This run uses the IHP SG13G2 PDK with a modified .lib file. The gates' delay, capacitance and power values were changed, so the results differ from those of the original IHP SG13G2. The other PDK files (.lef, .gds, wire RC) are unchanged.

--- src/rtl/pwm_multi_breather.sv ---
// Multi-channel LED PWM engine: shared period counter, per-channel off/static/breathe/on
// modes, with settings double-buffered so they only change at period boundaries.
module pwm_multi_breather #(
  parameter  int NUM_CH       = 26,
  parameter  int WIDTH        = 8,
  parameter  int STEP_PERIODS = 4,
  localparam int CHW          = $clog2(NUM_CH)
) (
  input  logic              CLOCK_50,
  input  logic              RESET_N,
  input  logic              wr_en,
  input  logic [CHW-1:0]    wr_ch,
  input  logic [1:0]        wr_mode,
  input  logic [WIDTH-1:0]  wr_data,
  output logic [NUM_CH-1:0] pwm_out,
  output logic              period_end,
  output logic              step_tick
);

  localparam int SCW = (STEP_PERIODS > 1) ? $clog2(STEP_PERIODS) : 1;
  localparam logic [SCW-1:0] STEP_LAST = SCW'(STEP_PERIODS - 1);

  typedef enum logic [1:0] {
    MODE_OFF     = 2'b00,
    MODE_STATIC  = 2'b01,
    MODE_BREATHE = 2'b10,
    MODE_ON      = 2'b11
  } mode_e;

  logic [WIDTH-1:0] cnt_q, cnt_d;
  logic [SCW-1:0]   step_cnt_q, step_cnt_d;
  logic             wrap, step;

  mode_e            shadow_mode_q [NUM_CH];
  mode_e            shadow_mode_d [NUM_CH];
  logic [WIDTH-1:0] shadow_duty_q [NUM_CH];
  logic [WIDTH-1:0] shadow_duty_d [NUM_CH];
  mode_e            act_mode_q    [NUM_CH];
  mode_e            act_mode_d    [NUM_CH];
  logic [WIDTH-1:0] act_duty_q    [NUM_CH];
  logic [WIDTH-1:0] act_duty_d    [NUM_CH];
  logic [WIDTH-1:0] level_q       [NUM_CH];
  logic [WIDTH-1:0] level_d       [NUM_CH];
  logic [NUM_CH-1:0] dir_down_q, dir_down_d;

  logic [NUM_CH-1:0] pwm_q, pwm_d;
  logic              period_end_q, period_end_d;
  logic              step_tick_q, step_tick_d;

  always_comb begin
    cnt_d         = cnt_q + 1'b1;
    wrap          = &cnt_q;
    step          = 1'b0;
    step_cnt_d    = step_cnt_q;
    shadow_mode_d = shadow_mode_q;
    shadow_duty_d = shadow_duty_q;
    act_mode_d    = act_mode_q;
    act_duty_d    = act_duty_q;
    level_d       = level_q;
    dir_down_d    = dir_down_q;
    pwm_d         = '0;

    if (wrap) begin
      if (step_cnt_q == STEP_LAST) begin
        step       = 1'b1;
        step_cnt_d = '0;
      end else begin
        step_cnt_d = step_cnt_q + 1'b1;
      end
    end
    period_end_d = wrap;
    step_tick_d  = step;

    for (int i = 0; i < NUM_CH; i++) begin
      // Out-of-range channel indices match no channel, so they are dropped here.
      if (wr_en && (wr_ch == CHW'(i))) begin
        shadow_mode_d[i] = mode_e'(wr_mode);
        shadow_duty_d[i] = wr_data;
      end

      // Commit reads the pre-write shadow, so a write on the wrap cycle waits a period.
      if (wrap) begin
        act_mode_d[i] = shadow_mode_q[i];
        case (shadow_mode_q[i])
          MODE_STATIC: act_duty_d[i] = shadow_duty_q[i];
          MODE_BREATHE: begin
            if (act_mode_q[i] != MODE_BREATHE) begin
              level_d[i]    = shadow_duty_q[i];
              dir_down_d[i] = 1'b0;
            end else if (step) begin
              // Endpoints reverse direction and move one step back: no repeated max/0.
              if (!dir_down_q[i]) begin
                if (&level_q[i]) begin
                  level_d[i]    = level_q[i] - 1'b1;
                  dir_down_d[i] = 1'b1;
                end else begin
                  level_d[i] = level_q[i] + 1'b1;
                end
              end else begin
                if (level_q[i] == '0) begin
                  level_d[i]    = level_q[i] + 1'b1;
                  dir_down_d[i] = 1'b0;
                end else begin
                  level_d[i] = level_q[i] - 1'b1;
                end
              end
            end
          end
          default: ;
        endcase
      end

      case (act_mode_q[i])
        MODE_OFF:     pwm_d[i] = 1'b0;
        MODE_STATIC:  pwm_d[i] = (cnt_q < act_duty_q[i]);
        MODE_BREATHE: pwm_d[i] = (cnt_q < level_q[i]);
        MODE_ON:      pwm_d[i] = 1'b1;
        default:      pwm_d[i] = 1'b0;
      endcase
    end
  end

  always_ff @(posedge CLOCK_50) begin
    if (!RESET_N) begin
      cnt_q        <= '0;
      step_cnt_q   <= '0;
      dir_down_q   <= '0;
      pwm_q        <= '0;
      period_end_q <= 1'b0;
      step_tick_q  <= 1'b0;
      for (int i = 0; i < NUM_CH; i++) begin
        shadow_mode_q[i] <= MODE_OFF;
        shadow_duty_q[i] <= '0;
        act_mode_q[i]    <= MODE_OFF;
        act_duty_q[i]    <= '0;
        level_q[i]       <= '0;
      end
    end else begin
      cnt_q         <= cnt_d;
      step_cnt_q    <= step_cnt_d;
      dir_down_q    <= dir_down_d;
      pwm_q         <= pwm_d;
      period_end_q  <= period_end_d;
      step_tick_q   <= step_tick_d;
      shadow_mode_q <= shadow_mode_d;
      shadow_duty_q <= shadow_duty_d;
      act_mode_q    <= act_mode_d;
      act_duty_q    <= act_duty_d;
      level_q       <= level_d;
    end
  end

  assign pwm_out    = pwm_q;
  assign period_end = period_end_q;
  assign step_tick  = step_tick_q;

endmodule

--- config.mk ---
export PLATFORM = ihp-sg13g2
export DESIGN_NAME = pwm_multi_breather
export DESIGN_NICKNAME = d
export VERILOG_FILES = /design/src/rtl/pwm_multi_breather.sv
export SDC_FILE = /design/constraint.sdc
export NUM_CORES = 2
export LEC_CHECK = 0
export ABC_AREA = 0
export BUFFER_PORTS_ARGS = -buffer_cell sg13g2_buf_2
export CAP_MARGIN = 10
export CORE_UTILIZATION = 55
export CTS_CLUSTER_DIAMETER = 60
export DETAILED_ROUTE_END_ITERATION = 10
export GPL_ROUTABILITY_DRIVEN = 1
export LIB_FILES = /design/modified/sg13g2_stdcell_typ_1p20V_25C.lib
export PLACE_DENSITY = 0.76
export SYNTH_ARGS = -nofsm -noshare
export SYNTH_HDL_FRONTEND = slang
export SYNTH_SLANG_ARGS = --single-unit
export TNS_END_PERCENT = 5
--- constraint.sdc ---
create_clock -name CLOCK_50 -period 1 [get_ports CLOCK_50]
set_clock_uncertainty 0.15 [all_clocks]
set_input_delay 0.2 -clock CLOCK_50 [delete_from_list [all_inputs] [get_ports CLOCK_50]]
set_output_delay 0.2 -clock CLOCK_50 [all_outputs]
set_load 0.01 [all_outputs]
--- ihp-sg13g2_excerpts/config.mk ---
# Some lines of ihp-sg13g2/config.mk
# A value set with ?= is a default, which the design's own settings replace.
export DONT_USE_CELLS += \
sg13g2_lgcp_1 \
sg13g2_sighold \
sg13g2_slgcp_1 \
sg13g2_dfrbp_2
export IO_PLACER_V ?= Metal2
export IO_PLACER_H ?= Metal3
export CORE_MARGIN ?= 17.5
export PLACE_DENSITY ?= 0.65
export MIN_ROUTING_LAYER    ?= Metal2
export MAX_ROUTING_LAYER    ?= Metal5
--- ihp-sg13g2_excerpts/tech.lef ---
# Some lines of ihp-sg13g2/lef/sg13g2_tech.lef
LAYER Metal1
  TYPE ROUTING ;
  DIRECTION HORIZONTAL ;
  PITCH 0.42 ;
  WIDTH 0.16 ;
END Metal1
LAYER Metal2
  TYPE ROUTING ;
  DIRECTION VERTICAL ;
  PITCH 0.48 ;
  WIDTH 0.20 ;
END Metal2
LAYER Metal3
  TYPE ROUTING ;
  DIRECTION HORIZONTAL ;
  PITCH 0.42 ;
  WIDTH 0.20 ;
END Metal3
LAYER Metal4
  TYPE ROUTING ;
  DIRECTION VERTICAL ;
  PITCH 0.48 ;
  WIDTH 0.20 ;
END Metal4
LAYER Metal5
  TYPE ROUTING ;
  DIRECTION HORIZONTAL ;
  PITCH 0.42 ;
  WIDTH 0.20 ;
END Metal5
# Some lines of ihp-sg13g2/lef/sg13g2_stdcell.lef
SITE CoreSite
  CLASS CORE ;
  SIZE 0.48 BY 3.78 ;
END CoreSite
--- ihp-sg13g2_excerpts/setRC.tcl ---
# Some lines of ihp-sg13g2/setRC.tcl
# Resistance in kohm and capacitance in pF, per um of wire. Final timing uses extracted values instead.
set_layer_rc -layer Metal2 -resistance 2.53519E-03 -capacitance 1.69121E-04
set_layer_rc -layer Metal3 -resistance 1.54329E-03 -capacitance 1.82832E-04
set_layer_rc -layer Metal4 -resistance 6.31424E-04 -capacitance 1.66454E-04
set_layer_rc -layer Metal5 -resistance 6.84051E-04 -capacitance 8.57431E-05
set_wire_rc -signal -resistance 2.07259E-03 -capacitance 1.73072E-04
set_wire_rc -clock -resistance 2.48603E-03 -capacitance 1.44812E-04
--- ihp-sg13g2_excerpts/modified/cells.lib ---
/* modified .lib (not the original values) */
/* Excerpt of the modified library that the flow read. It holds, for a selection of cell families,
   the type with the most instances after synthesis. It also covers part of the worst setup path
   after synthesis. Some of that path's arcs have their delay table, with only the index points near
   the path's slews and loads. Of an arc's conditions, only those that set its delay on the path are
   kept. Further tables are examples, with their first few index points only. Everything else is
   left out. */
/* /design/modified/sg13g2_stdcell_typ_1p20V_25C.lib (modified) */
library (sg13g2_stdcell_typ_1p20V_25C) {
  delay_model : table_lookup;
  capacitive_load_unit (1,pf);
  leakage_power_unit : "1pW";
  time_unit : "1ns";
  voltage_unit : "1V";
  input_threshold_pct_fall : 50;
  input_threshold_pct_rise : 50;
  nom_voltage : 1.2;
  output_threshold_pct_fall : 50;
  output_threshold_pct_rise : 50;
  slew_lower_threshold_pct_fall : 20;
  slew_lower_threshold_pct_rise : 20;
  slew_upper_threshold_pct_fall : 80;
  slew_upper_threshold_pct_rise : 80;
  power_lut_template (POWER_7x7ds1) {
    variable_1 : input_transition_time;
    variable_2 : total_output_net_capacitance;
  }
  lu_table_template (TIMING_DELAY_7x7ds1) {
    variable_1 : input_net_transition;
    variable_2 : total_output_net_capacitance;
  }
  power_lut_template (passive_POWER_7x1ds1) {
    variable_1 : input_transition_time;
  }
  cell (sg13g2_a21oi_1) {
    area : 9.072;
    cell_leakage_power : 154.544;
    pin (Y) {
      direction : "output";
      function : "!((A1*A2)+B1)";
      max_capacitance : 0.3;
      timing () {
        related_pin : "A1";
        timing_sense : negative_unate;
        timing_type : combinational;
        cell_rise (TIMING_DELAY_7x7ds1) {
          index_1 ("0.0186, 0.0966, 0.174");
          index_2 ("0.001, 0.0234");
          values ( \
            "0.0347135, 0.13224", \
            "0.0537594, 0.15626", \
            "0.0641851, 0.176454" \
          );
        }
      }
      internal_power () {
        related_pin : "B1";
        rise_power (POWER_7x7ds1) {
          index_1 ("0.0186, 0.0966, 0.174");
          index_2 ("0.001, 0.0234");
          values ( \
            "0.00229297, 0.00275047", \
            "0.00223219, 0.00249601", \
            "0.00238965, 0.00241774" \
          );
        }
      }
    }
    pin (A1) {
      direction : "input";
      capacitance : 0.00340573;
      rise_capacitance : 0.00337409;
      fall_capacitance : 0.00343737;
    }
    pin (A2) {
      direction : "input";
      capacitance : 0.00344592;
      rise_capacitance : 0.00349828;
      fall_capacitance : 0.00339357;
    }
    pin (B1) {
      direction : "input";
      capacitance : 0.00325247;
      rise_capacitance : 0.00333214;
      fall_capacitance : 0.0031728;
    }
  }
  cell (sg13g2_and2_1) {
    area : 9.072;
    cell_leakage_power : 216.048;
    pin (X) {
      direction : "output";
      function : "(A*B)";
      max_capacitance : 0.3;
    }
    pin (A) {
      direction : "input";
      capacitance : 0.00282224;
      rise_capacitance : 0.00282425;
      fall_capacitance : 0.00282022;
    }
    pin (B) {
      direction : "input";
      capacitance : 0.00281509;
      rise_capacitance : 0.00287434;
      fall_capacitance : 0.00275584;
    }
  }
  cell (sg13g2_and4_1) {
    area : 14.5152;
    pin (X) {
      direction : "output";
      function : "(A*B*C*D)";
      max_capacitance : 0.3;
      timing () {
        related_pin : "D";
        timing_sense : positive_unate;
        timing_type : combinational;
        cell_rise (TIMING_DELAY_7x7ds1) {
          index_1 ("0.0186, 0.0966");
          index_2 ("0.001, 0.0234");
          values ( \
            "0.0907849, 0.144635", \
            "0.108952, 0.163051" \
          );
        }
      }
    }
    pin (A) {
      direction : "input";
      capacitance : 0.00263044;
      rise_capacitance : 0.0026156;
      fall_capacitance : 0.00264529;
    }
    pin (B) {
      direction : "input";
      capacitance : 0.00277033;
      rise_capacitance : 0.00280859;
      fall_capacitance : 0.00273205;
    }
    pin (C) {
      direction : "input";
      capacitance : 0.00276522;
      rise_capacitance : 0.00281382;
      fall_capacitance : 0.00271663;
    }
    pin (D) {
      direction : "input";
      capacitance : 0.00277406;
      rise_capacitance : 0.00283313;
      fall_capacitance : 0.00271497;
    }
  }
  cell (sg13g2_buf_1) {
    area : 7.2576;
    cell_leakage_power : 119.142;
    pin (X) {
      direction : "output";
      function : "A";
      max_capacitance : 0.3;
    }
    pin (A) {
      direction : "input";
      capacitance : 0.00196915;
      rise_capacitance : 0.00199468;
      fall_capacitance : 0.00194362;
    }
  }
  cell (sg13g2_buf_4) {
    area : 14.5152;
    pin (X) {
      direction : "output";
      function : "A";
      max_capacitance : 1.2;
      timing () {
        related_pin : "A";
        timing_sense : positive_unate;
        timing_type : combinational;
        cell_rise (TIMING_DELAY_7x7ds1) {
          index_1 ("0.0186, 0.0966, 0.174");
          index_2 ("0.001, 0.0936");
          values ( \
            "0.0581074, 0.120107", \
            "0.0923008, 0.15527", \
            "0.116497, 0.181494" \
          );
        }
      }
    }
    pin (A) {
      direction : "input";
      capacitance : 0.00322087;
      rise_capacitance : 0.0033575;
      fall_capacitance : 0.00308425;
    }
  }
  cell (sg13g2_dfrbpq_1) {
    area : 48.9888;
    cell_leakage_power : 694.302;
    pin (Q) {
      direction : "output";
      function : "IQ";
      max_capacitance : 0.3;
      timing () {
        related_pin : "CLK";
        timing_sense : non_unate;
        timing_type : rising_edge;
        cell_rise (TIMING_DELAY_7x7ds1) {
          index_1 ("0.0186, 0.0966");
          index_2 ("0.001, 0.0234, 0.039");
          values ( \
            "0.0875347, 0.124071, 0.148328", \
            "0.108574, 0.145433, 0.169755" \
          );
        }
      }
    }
    pin (CLK) {
      direction : "input";
      capacitance : 0.00240962;
      rise_capacitance : 0.00258333;
      fall_capacitance : 0.00220696;
      internal_power () {
        rise_power (passive_POWER_7x1ds1) {
          index_1 ("0.0186, 0.0966");
          values ( \
            "0.00983165, 0.00948784" \
          );
        }
      }
    }
    pin (D) {
      direction : "input";
      capacitance : 0.00123507;
      rise_capacitance : 0.00122629;
      fall_capacitance : 0.00124386;
    }
    pin (RESET_B) {
      direction : "input";
      capacitance : 0.00442539;
      rise_capacitance : 0.00443403;
      fall_capacitance : 0.00441819;
    }
    ff (IQ,IQN) {
      clear : "RESET_B'";
      clocked_on : "CLK";
      next_state : "D";
    }
  }
  cell (sg13g2_inv_1) {
    area : 5.4432;
    cell_leakage_power : 63.6332;
    pin (Y) {
      direction : "output";
      function : "!(A)";
      max_capacitance : 0.3;
      timing () {
        related_pin : "A";
        timing_sense : negative_unate;
        timing_type : combinational;
        cell_rise (TIMING_DELAY_7x7ds1) {
          index_1 ("0.0186, 0.0966");
          index_2 ("0.001, 0.0234, 0.039");
          values ( \
            "0.0131614, 0.054334, 0.0820077", \
            "0.0254934, 0.0815226, 0.110299" \
          );
        }
      }
    }
    pin (A) {
      direction : "input";
      capacitance : 0.00260938;
      rise_capacitance : 0.00265647;
      fall_capacitance : 0.0025623;
    }
  }
  cell (sg13g2_mux2_1) {
    area : 18.144;
    cell_leakage_power : 258.656;
    pin (X) {
      direction : "output";
      function : "(!S*A0)+(S*A1)";
      max_capacitance : 0.3;
      timing () {
        related_pin : "S";
        timing_sense : negative_unate;
        timing_type : combinational;
        when : "(A0 * !A1)";
        cell_fall (TIMING_DELAY_7x7ds1) {
          index_1 ("0.0186, 0.0966, 0.174");
          index_2 ("0.001, 0.0234, 0.039");
          values ( \
            "0.0665314, 0.0982483, 0.115589", \
            "0.0825562, 0.114239, 0.131638", \
            "0.0927677, 0.124393, 0.141864" \
          );
        }
      }
    }
    pin (A0) {
      direction : "input";
      capacitance : 0.00216883;
      rise_capacitance : 0.00220195;
      fall_capacitance : 0.0021357;
    }
    pin (A1) {
      direction : "input";
      capacitance : 0.00225;
      rise_capacitance : 0.00228298;
      fall_capacitance : 0.00221701;
    }
    pin (S) {
      direction : "input";
      capacitance : 0.00393924;
      rise_capacitance : 0.00397534;
      fall_capacitance : 0.00390314;
    }
  }
  cell (sg13g2_nand2_1) {
    area : 7.2576;
    cell_leakage_power : 101.557;
    pin (Y) {
      direction : "output";
      function : "!(A*B)";
      max_capacitance : 0.3;
      internal_power () {
        related_pin : "B";
        rise_power (POWER_7x7ds1) {
          index_1 ("0.0186, 0.0966, 0.174");
          index_2 ("0.001, 0.0234, 0.039");
          values ( \
            "0.00143861, 0.00154742, 0.00152922", \
            "0.00132611, 0.00144703, 0.00145086", \
            "0.0014119, 0.00140155, 0.00142892" \
          );
        }
      }
    }
    pin (A) {
      direction : "input";
      capacitance : 0.00282821;
      rise_capacitance : 0.00286909;
      fall_capacitance : 0.00278734;
    }
    pin (B) {
      direction : "input";
      capacitance : 0.00291856;
      rise_capacitance : 0.00303411;
      fall_capacitance : 0.002803;
    }
  }
  cell (sg13g2_nand3_1) {
    area : 9.072;
    pin (Y) {
      direction : "output";
      function : "!(A*B*C)";
      max_capacitance : 0.3;
      timing () {
        related_pin : "C";
        timing_sense : negative_unate;
        timing_type : combinational;
        cell_fall (TIMING_DELAY_7x7ds1) {
          index_1 ("0.0186, 0.0966, 0.174");
          index_2 ("0.001, 0.0234");
          values ( \
            "0.028004, 0.0943314", \
            "0.0406175, 0.109644", \
            "0.0489456, 0.12259" \
          );
        }
      }
    }
    pin (A) {
      direction : "input";
      capacitance : 0.00282217;
      rise_capacitance : 0.00285743;
      fall_capacitance : 0.00278692;
    }
    pin (B) {
      direction : "input";
      capacitance : 0.0029493;
      rise_capacitance : 0.00305261;
      fall_capacitance : 0.00284599;
    }
    pin (C) {
      direction : "input";
      capacitance : 0.00291959;
      rise_capacitance : 0.00303825;
      fall_capacitance : 0.00280093;
    }
  }
  cell (sg13g2_nor2_1) {
    area : 7.2576;
    cell_leakage_power : 92.8743;
    pin (Y) {
      direction : "output";
      function : "!(A+B)";
      max_capacitance : 0.3;
      timing () {
        related_pin : "B";
        timing_sense : negative_unate;
        timing_type : combinational;
        cell_rise (TIMING_DELAY_7x7ds1) {
          index_1 ("0.0186, 0.0966");
          index_2 ("0.001, 0.0234");
          values ( \
            "0.022684, 0.107446", \
            "0.0373237, 0.13004" \
          );
        }
      }
    }
    pin (A) {
      direction : "input";
      capacitance : 0.00261498;
      rise_capacitance : 0.00259047;
      fall_capacitance : 0.00263949;
    }
    pin (B) {
      direction : "input";
      capacitance : 0.00251039;
      rise_capacitance : 0.00257378;
      fall_capacitance : 0.00244699;
    }
  }
  cell (sg13g2_o21ai_1) {
    area : 9.072;
    cell_leakage_power : 187.427;
    pin (Y) {
      direction : "output";
      function : "!((A1+A2)*B1)";
      max_capacitance : 0.3;
      timing () {
        related_pin : "A1";
        timing_sense : negative_unate;
        timing_type : combinational;
        cell_rise (TIMING_DELAY_7x7ds1) {
          index_1 ("0.0186, 0.0966");
          index_2 ("0.001, 0.0234, 0.039");
          values ( \
            "0.0394365, 0.13194, 0.195281", \
            "0.0562555, 0.151059, 0.214566" \
          );
        }
      }
    }
    pin (A1) {
      direction : "input";
      capacitance : 0.0032704;
      rise_capacitance : 0.00336025;
      fall_capacitance : 0.00318055;
    }
    pin (A2) {
      direction : "input";
      capacitance : 0.00324038;
      rise_capacitance : 0.00342171;
      fall_capacitance : 0.00305905;
    }
    pin (B1) {
      direction : "input";
      capacitance : 0.00311334;
      rise_capacitance : 0.00320063;
      fall_capacitance : 0.00302605;
    }
  }
  cell (sg13g2_or2_1) {
    area : 9.072;
    cell_leakage_power : 126.385;
    pin (X) {
      direction : "output";
      function : "(A+B)";
      max_capacitance : 0.3;
      timing () {
        related_pin : "A";
        timing_sense : positive_unate;
        timing_type : combinational;
        cell_fall (TIMING_DELAY_7x7ds1) {
          index_1 ("0.0186, 0.0966");
          index_2 ("0.001, 0.0234");
          values ( \
            "0.0741826, 0.125901", \
            "0.0976704, 0.150046" \
          );
        }
      }
    }
    pin (A) {
      direction : "input";
      capacitance : 0.00202437;
      rise_capacitance : 0.00201663;
      fall_capacitance : 0.00203212;
    }
    pin (B) {
      direction : "input";
      capacitance : 0.00188364;
      rise_capacitance : 0.00192615;
      fall_capacitance : 0.00184112;
    }
  }
  cell (sg13g2_tiehi) {
    area : 7.2576;
    cell_leakage_power : 90.5831;
    pin (L_HI) {
      direction : "output";
      function : "1";
    }
  }
  cell (sg13g2_xnor2_1) {
    area : 14.5152;
    cell_leakage_power : 140.232;
    pin (Y) {
      direction : "output";
      function : "!(A^B)";
      max_capacitance : 0.3;
      timing () {
        related_pin : "A";
        timing_sense : non_unate;
        timing_type : combinational;
        cell_rise (TIMING_DELAY_7x7ds1) {
          index_1 ("0.0186, 0.0966, 0.174");
          index_2 ("0.001, 0.0234");
          values ( \
            "0.0353575, 0.12117", \
            "0.0532596, 0.142079", \
            "0.0643807, 0.160139" \
          );
        }
      }
    }
    pin (A) {
      direction : "input";
      capacitance : 0.00635262;
      rise_capacitance : 0.00639013;
      fall_capacitance : 0.00631512;
    }
    pin (B) {
      direction : "input";
      capacitance : 0.00574979;
      rise_capacitance : 0.00577386;
      fall_capacitance : 0.00572572;
    }
  }
}
# results with the modified .lib
Yosys cells after proc, flatten, opt, wreduce, memory -nomap -nowiden
Cells that the tools add are included.
- register bits: 792
- bits of input ports: 18
- output and inout bits: 28
- logic and storage cells: 922
- add/subtract/negate cells: 54
- magnitude comparators: 52
- equal/unequal tests: 182
- muxes and demuxes: 289
- reduce and logical (&&, ||, !) cells: 184
- operators by type and width (cell ; count):
    $mux 8 ; 130
    $lt 8x8->1 ; 52
    $reduce_and 10->1 ; 26
    $reduce_and 9->1 ; 26
    $add 8x1->8 const B ; 27
    $reduce_and 8->1 ; 27
    $logic_not 8->1 ; 26
    $sub 8x1->8 const B ; 26
    $eq 2x2->1 const B ; 79
    $mux 1 ; 132
    $eq 2x1->1 const B ; 52
    $pmux 1 s4 ; 26
    $logic_not 2->1 ; 26
    $ne 2x2->1 const B ; 26
    $reduce_bool 2->1 ; 26
    $eq 5x5->1 const B ; 10
    $eq 5x4->1 const B ; 8
    $logic_and 1x1->1 ; 26
    $eq 5x3->1 const B ; 4
    $eq 5x2->1 const B ; 2
    $eq 5x1->1 const B ; 1
    $logic_not 5->1 ; 1
    $add 2x1->2 const B ; 1
    $mux 2 ; 1

Depth between registers and ports, before layout
- depth in word-level cells: 5
- depth in mapped cells: 12

Worst setup path before layout
Ideal clock, no wire load.
- path kind: reg-to-reg
- from: register cnt_q[3]
- to: register act_duty_q[202] in the netlist's numbering
- library setup time: 0.065 ns
- arrival: 0.869 ns
- required time: 0.785 ns
- slack: -0.084 ns
- cell stages (with the launch flop): 13
- path buffers: 6
- clock period less this slack: 1.084 ns
- cell sequence: dfrbpq_1 buf_8 and4_1 buf_8 nand3_1 or2_1 buf_8 buf_8 nor3_2 buf_4 buf_8 mux2_1 nor2_1
- cells in the longest elaborated chain, start to end: 1
- RTL lines (item ; line ; source):
    start: declaration ; 30 ; logic [WIDTH-1:0] cnt_q, cnt_d;
    start signal: assignment ; 139 ; cnt_q <= cnt_d;
    $reduce_and 9->1 (no source line) ; - ;
    end signal: assignment ; 148 ; act_duty_q <= act_duty_d;
    end: declaration ; 40 ; logic [WIDTH-1:0] act_duty_q [NUM_CH];
No other way between the ends.
A chain may end at the register's enable or synchronous reset.

Worst setup path after layout
- from: register cnt_q[3]
- to: register pwm_q[9], in the netlist pwm_out[9]
- cells in the longest elaborated chain, start to end: 2
- RTL lines (item ; line ; source):
    $lt 8x8->1, on equally long branches ; 116, 115 ;
    $pmux 1 s4 * ; 113 ; case (act_mode_q[i])
    end signal: assignment ; 142 ; pwm_q <= pwm_d;
    end: declaration ; 46 ; logic [NUM_CH-1:0] pwm_q, pwm_d;
Every way passes the cells marked *; elsewhere a longest branch is shown, timed or not.

The excerpt's cells in the synthesized netlist
- instances and area (cell type ; count ; area of all instances (um^2)):
    a21oi_1 ; 837 ; 7593.3
    nand2_1 ; 799 ; 5798.8
    dfrbpq_1 ; 792 ; 38799.1
    buf_1 ; 630 ; 4572.3
    o21ai_1 ; 531 ; 4817.2
    nor2_1 ; 459 ; 3331.2
    inv_1 ; 273 ; 1486.0
    nand3_1 ; 195 ; 1769.0
    and2_1 ; 194 ; 1760.0
    mux2_1 ; 146 ; 2649.0
    buf_4 ; 56 ; 812.9
    or2_1 ; 48 ; 435.5
    xnor2_1 ; 38 ; 551.6
    and4_1 ; 29 ; 420.9
    tiehi ; 1 ; 7.3
    types not in the excerpt (21) ; 1953 ; 21547.7
    all cells ; 6981 ; 96351.8

Cell delays on the worst setup path before layout
Ideal clock, no wire load.
- path kind: reg-to-reg
- launch clock arrival: 0.0000 ns
- arcs (cell type ; arc ; edges ; input transition (ns) ; output load (pF) ; arc delay (ns) ; arrival at the output (ns)):
    dfrbpq_1 ; CLK to Q ; rise to rise ; 0.0000 ; 0.0076 ; 0.0932 ; 0.0932
    buf_8 ; A to X ; rise to rise ; 0.0237 ; 0.0226 ; 0.0548 ; 0.1480
    and4_1 ; D to X ; rise to rise ; 0.0205 ; 0.0076 ; 0.1070 ; 0.2550
    buf_8 ; A to X ; rise to rise ; 0.0366 ; 0.0118 ; 0.0564 ; 0.3115
    nand3_1 ; C to Y ; rise to fall ; 0.0168 ; 0.0102 ; 0.0549 ; 0.3664
    or2_1 ; A to X ; fall to fall ; 0.0535 ; 0.0073 ; 0.0994 ; 0.4658
    buf_8 ; A to X ; fall to fall ; 0.0326 ; 0.0365 ; 0.0674 ; 0.5332
    buf_8 ; A to X ; fall to fall ; 0.0242 ; 0.0449 ; 0.0666 ; 0.5998
    nor3_2 ; C to Y ; fall to rise ; 0.0265 ; 0.0034 ; 0.0380 ; 0.6378
    buf_4 ; A to X ; rise to rise ; 0.0388 ; 0.0187 ; 0.0789 ; 0.7167
    buf_8 ; A to X ; rise to rise ; 0.0301 ; 0.0297 ; 0.0596 ; 0.7763
    mux2_1 ; S to X ; rise to fall ; 0.0235 ; 0.0024 ; 0.0696 ; 0.8459
    nor2_1 ; B to Y ; fall to rise ; 0.0161 ; 0.0012 ; 0.0231 ; 0.8690
- arrival: 0.8690 ns
- required time: 0.7848 ns
- slack: -0.0842 ns

# results with the modified .lib
==> impl_results.md <==
- Total via count in the routed design: around 53000
- Bufs on Longest Clock Path: 4
- Number of top-level design ports: between 40 and 50
- Final hold viol count: 0
- Synthesized area per cell: 13.80 um2
- Drt pass-1 iters: 5
- Worst IR drop on VDD: around 0.028 V
- Final setup viols: 465
- Number of standard-cell rows in the floorplan: 110
- Violations in the final reports: max-fanout violations, negative setup slack
- Insertion delay to the later sink of the worst-skew pair: 0.31 ns
- Tightest Pin Transition: 0.2453 ns
- Number of vias per cell after detailed routing: approximately 6.3
- Global-route congestion overflow total: 0
- Max cap viols: 0
- Largest driver fanout on the critical path: 6
- Final critical-path setup slack: -0.1634 ns
- Initial core utilization: 0.5543
- Cell count after synthesis: between 6000 and 7000
- Routed length per instance: 27.14 um
- Max_slew headroom: 0.9022
- Master of the slowest instance on the critical path: a221oi_1
- Pin count of the biggest net entering global routing: 17
- Hold Worst Slack: 0.01371 ns
- Sequential element share of the synthesized area: 0.4027
- Distinct cell type count after synthesis: 36
- DPL Wire Length: between 150000 and 200000 um
- Buffers and inverters on the worst path: 5
- Unrepaired setup endpoints after global routing: true
- Total power per unit cell area: 595.7 mW/mm2
- Yosys reg bits: 792
- Sum of negative setup slack: -29.52 ns
- Number of nets in the layout: 8261
- Largest area contributor in the netlist: dfrbpq_1
- Synth Warn #: 1
- Final-layout fill cell count: 8483
- Worst hold path cell count: 2
- Sum of routed wire length over all layers: 225600 um
- Top-count cell post-synth: a21oi_1
- Antenna violation net count after detailed routing: 0
- Destination of the worst hold path: act_duty_q[88]$_SDFFE_PN0P_
- Clock Root Buffer: buf_16
- DRC violations left: 0
- Cell family contributing the most delay on the critical path: compound AO/OA/AOI/OAI gates
- Type of the worst setup path: reg -> reg
- Cells taking the most area after synthesis: dfrbpq_1 40%, a21oi_1 7.9%, nand2_1 6.0%
- Max Freq: between 0.8 and 0.9 GHz
- Element type at the critical path end: flop
- Initial DRC count: 4547
- Min Tclk post-route: 1.163 ns
- Total Die Area: 0.2057 mm2
- Cell-by-cell listing of the critical path: buf_1 > inv_1 > buf_8 > buf_8 > buf_1 > a221oi_1 > o21ai_1 > nand3_1 > a21o_1 > a221oi_1
- CP startpoint kind: flop
- Synthesis-to-layout area growth: 19.53%
- CTS tree: built
- Share of layout cells above drive strength 1: 0.1156
- Register-to-register path setup slack: -0.16 ns
- Vias in the first global route: 49553
- Number of max-fanout violations in the final report: 1
- Arrival time reported for the critical path endpoint: 1.22 ns
- CTS HTree Levels: 5
- Hold Path Class: reg -> reg
- Dominant register cell in the synthesized netlist: dfrbpq_1
- I/O Buffers: 45
- Critical path data required time: 1.06 ns
- Number of buffers created by CTS: 169
- Lkg Pwr: 6348 nW
- Worst R2R Path Depth: 10
- Non-filler instance count after layout: 8310
- Total instance count after detailed placement: 8017
- Post-synth top area share: 0.4027
- Max-slew violation total from the final report: 0
- Placeable core region: 0.1738 mm2
- Delay of the slowest critical-path stage: 0.21 ns
- Worst r2r dst: pwm_out[9]$_SDFF_PN0_
- Ratio of final minimum period to clock period: 1.163
- Commonest cells in the synthesized netlist: 837 x a21oi_1, 799 x nand2_1, 792 x dfrbpq_1, 630 x buf_1, 531 x o21ai_1
- Total standard cell area after synthesis: around 0.096 mm2
- HP Start: act_duty_q[88]$_SDFFE_PN0P_
- Result of the run: finished with violations
- Diodes inserted: 0
- Routability cong.: 0.4797
- Horizontal die dimension: about 450 um
- R2R Path Start: cnt_q[3]$_SDFF_PN0_
- Tap cell count: 0
- Clock edge transition at the registers on the reported setup and hold paths: around 0.02 ns
- Wire length of the first global-routing pass: 341200 um
- Clock Sinks: approximately 790
- Vertical die dimension: between 400 and 500 um
- Initial antenna violation count: 0
- DP Worst Slack: -0.2431 ns
- Total GRT Usage: 0.1364
- Final core utilization: 0.6626
[flip-flops by register name, indices dropped and copies added, names as in the netlist]
signal         count
pwm_out           26
cnt_q              8
step_cnt_q         2
act_mode_q        52
level_q          208
step_tick          1
shadow_mode_q     52
shadow_duty_q    208
dir_down_q        26
act_duty_q       208
period_end         1
[cell usage in the layout (no fill, tap or decap), types with 34 or more instances in the layout]
master,synthesis,routed
inv_1,273,290
a21oi_2,0,49
buf_16,1,191
buf_1,630,692
a21o_1,65,65
buf_2,233,398
xnor2_1,38,38
nor2b_1,182,179
and3_1,35,35
a22oi_1,146,146
mux2_1,146,146
a221oi_1,201,201
dfrbpq_1,792,788
o21ai_1,531,531
nand3b_1,34,34
nand2b_1,502,497
and2_1,194,194
tiehi,1,792
or2_1,48,46
buf_4,56,71
nor2_1,459,449
nor4_1,61,55
nor3_2,20,40
nand4_1,75,75
nand2_1,799,772
nand3_1,195,195
nor3_1,260,240
buf_8,53,96
a21oi_1,837,788
[layer usage]
metal	GRT usage	wire (um)	vias up
Metal2	0.3358	111000	24109
Metal4	0.009078	17650	39
Metal3	0.2117	96550	2531
Metal5	0.0005473	321	-
Metal1	-	-	26037
[final cells by class]
type | instances | area, um2 | area share
tie | 792 | 5748 | 0.04990
clock inverter | 45 | 301.2 | 0.002615
multi-input combinational | 4941 | 47940 | 0.4163
clock buffer | 193 | 8493 | 0.07374
inverter | 274 | 1499 | 0.01301
timing repair buffer | 1273 | 12390 | 0.1076
sequential | 792 | 38810 | 0.3369
[logic make-up (layout without fill, tap and decap cells)]
family | count (synthesis) | count (layout) | synth area share
flops | 792 | 792 | 0.4027
buf+inv | 1247 | 1785 | 0.1068
compound gates | 1780 | 1780 | 0.1841
simple gates | 2958 | 2958 | 0.2674
other cells | 1 | 792 | 0.00007532
xor+xnor | 45 | 45 | 0.006779
mux | 158 | 158 | 0.03224
[how the worst max path moves through the flow]
| stage | startpoint | to | slack (ns) | cells past startpoint |
|---|---|---|---|---|
| after global routing | cnt_q[2]$_SDFF_PN0_ | act_duty_q[172]$_SDFFE_PN0P_ | -0.20 | 10 |
| after global placement | cnt_q[1]$_SDFF_PN0_ | pwm_out[11]$_SDFF_PN0_ | -0.19 | 10 |
| after detailed placement | cnt_q[1]$_SDFF_PN0_ | pwm_out[11]$_SDFF_PN0_ | -0.24 | 10 |
| after CTS | cnt_q[1]$_SDFF_PN0_ | act_duty_q[182]$_SDFFE_PN0P_ | -0.08 | 9 |
| final | cnt_q[3]$_SDFF_PN0_ | pwm_out[9]$_SDFF_PN0_ | -0.16 | 10 |
| after floorplan | cnt_q[3]$_SDFF_PN0_ | act_duty_q[84]$_SDFFE_PN0P_ | -0.07 | 12 |
[stage by stage]
step	power (mW)	area, um2
after floorplan	39.60	102200
after global placement	40.38	102900
after detailed placement	40.41	102900
after CTS	68.40	113800
after global routing	70.20	115200
final	68.62	115200
[worst reg2reg max path: stages, from the launching register on]
cell      delay [ns]
dfrbpq_2        0.11
buf_1           0.06
inv_1           0.04
buf_8           0.08
buf_8           0.06
buf_1           0.07
a221oi_1        0.07
o21ai_1         0.08
nand3_1         0.05
a21o_1          0.09
a221oi_1        0.21
[what timing repair did]
item                                    CTS  global route
endpoints found under the hold margin    49             0
pin swaps                                80            66
hold buffers                             18             0
resized for setup                       294           210
setup buffers                            22            17
endpoints found under the setup margin  468           680
cloned                                    0             0
[power by group]
part | internal [mW] | switching, mW
combinational | 0.477 | 1.58
clock | 17.3 | 10.8
sequential | 38.4 | 0.0567
total | 56.1 | 12.5
Power figures use the tool's default switching activity.
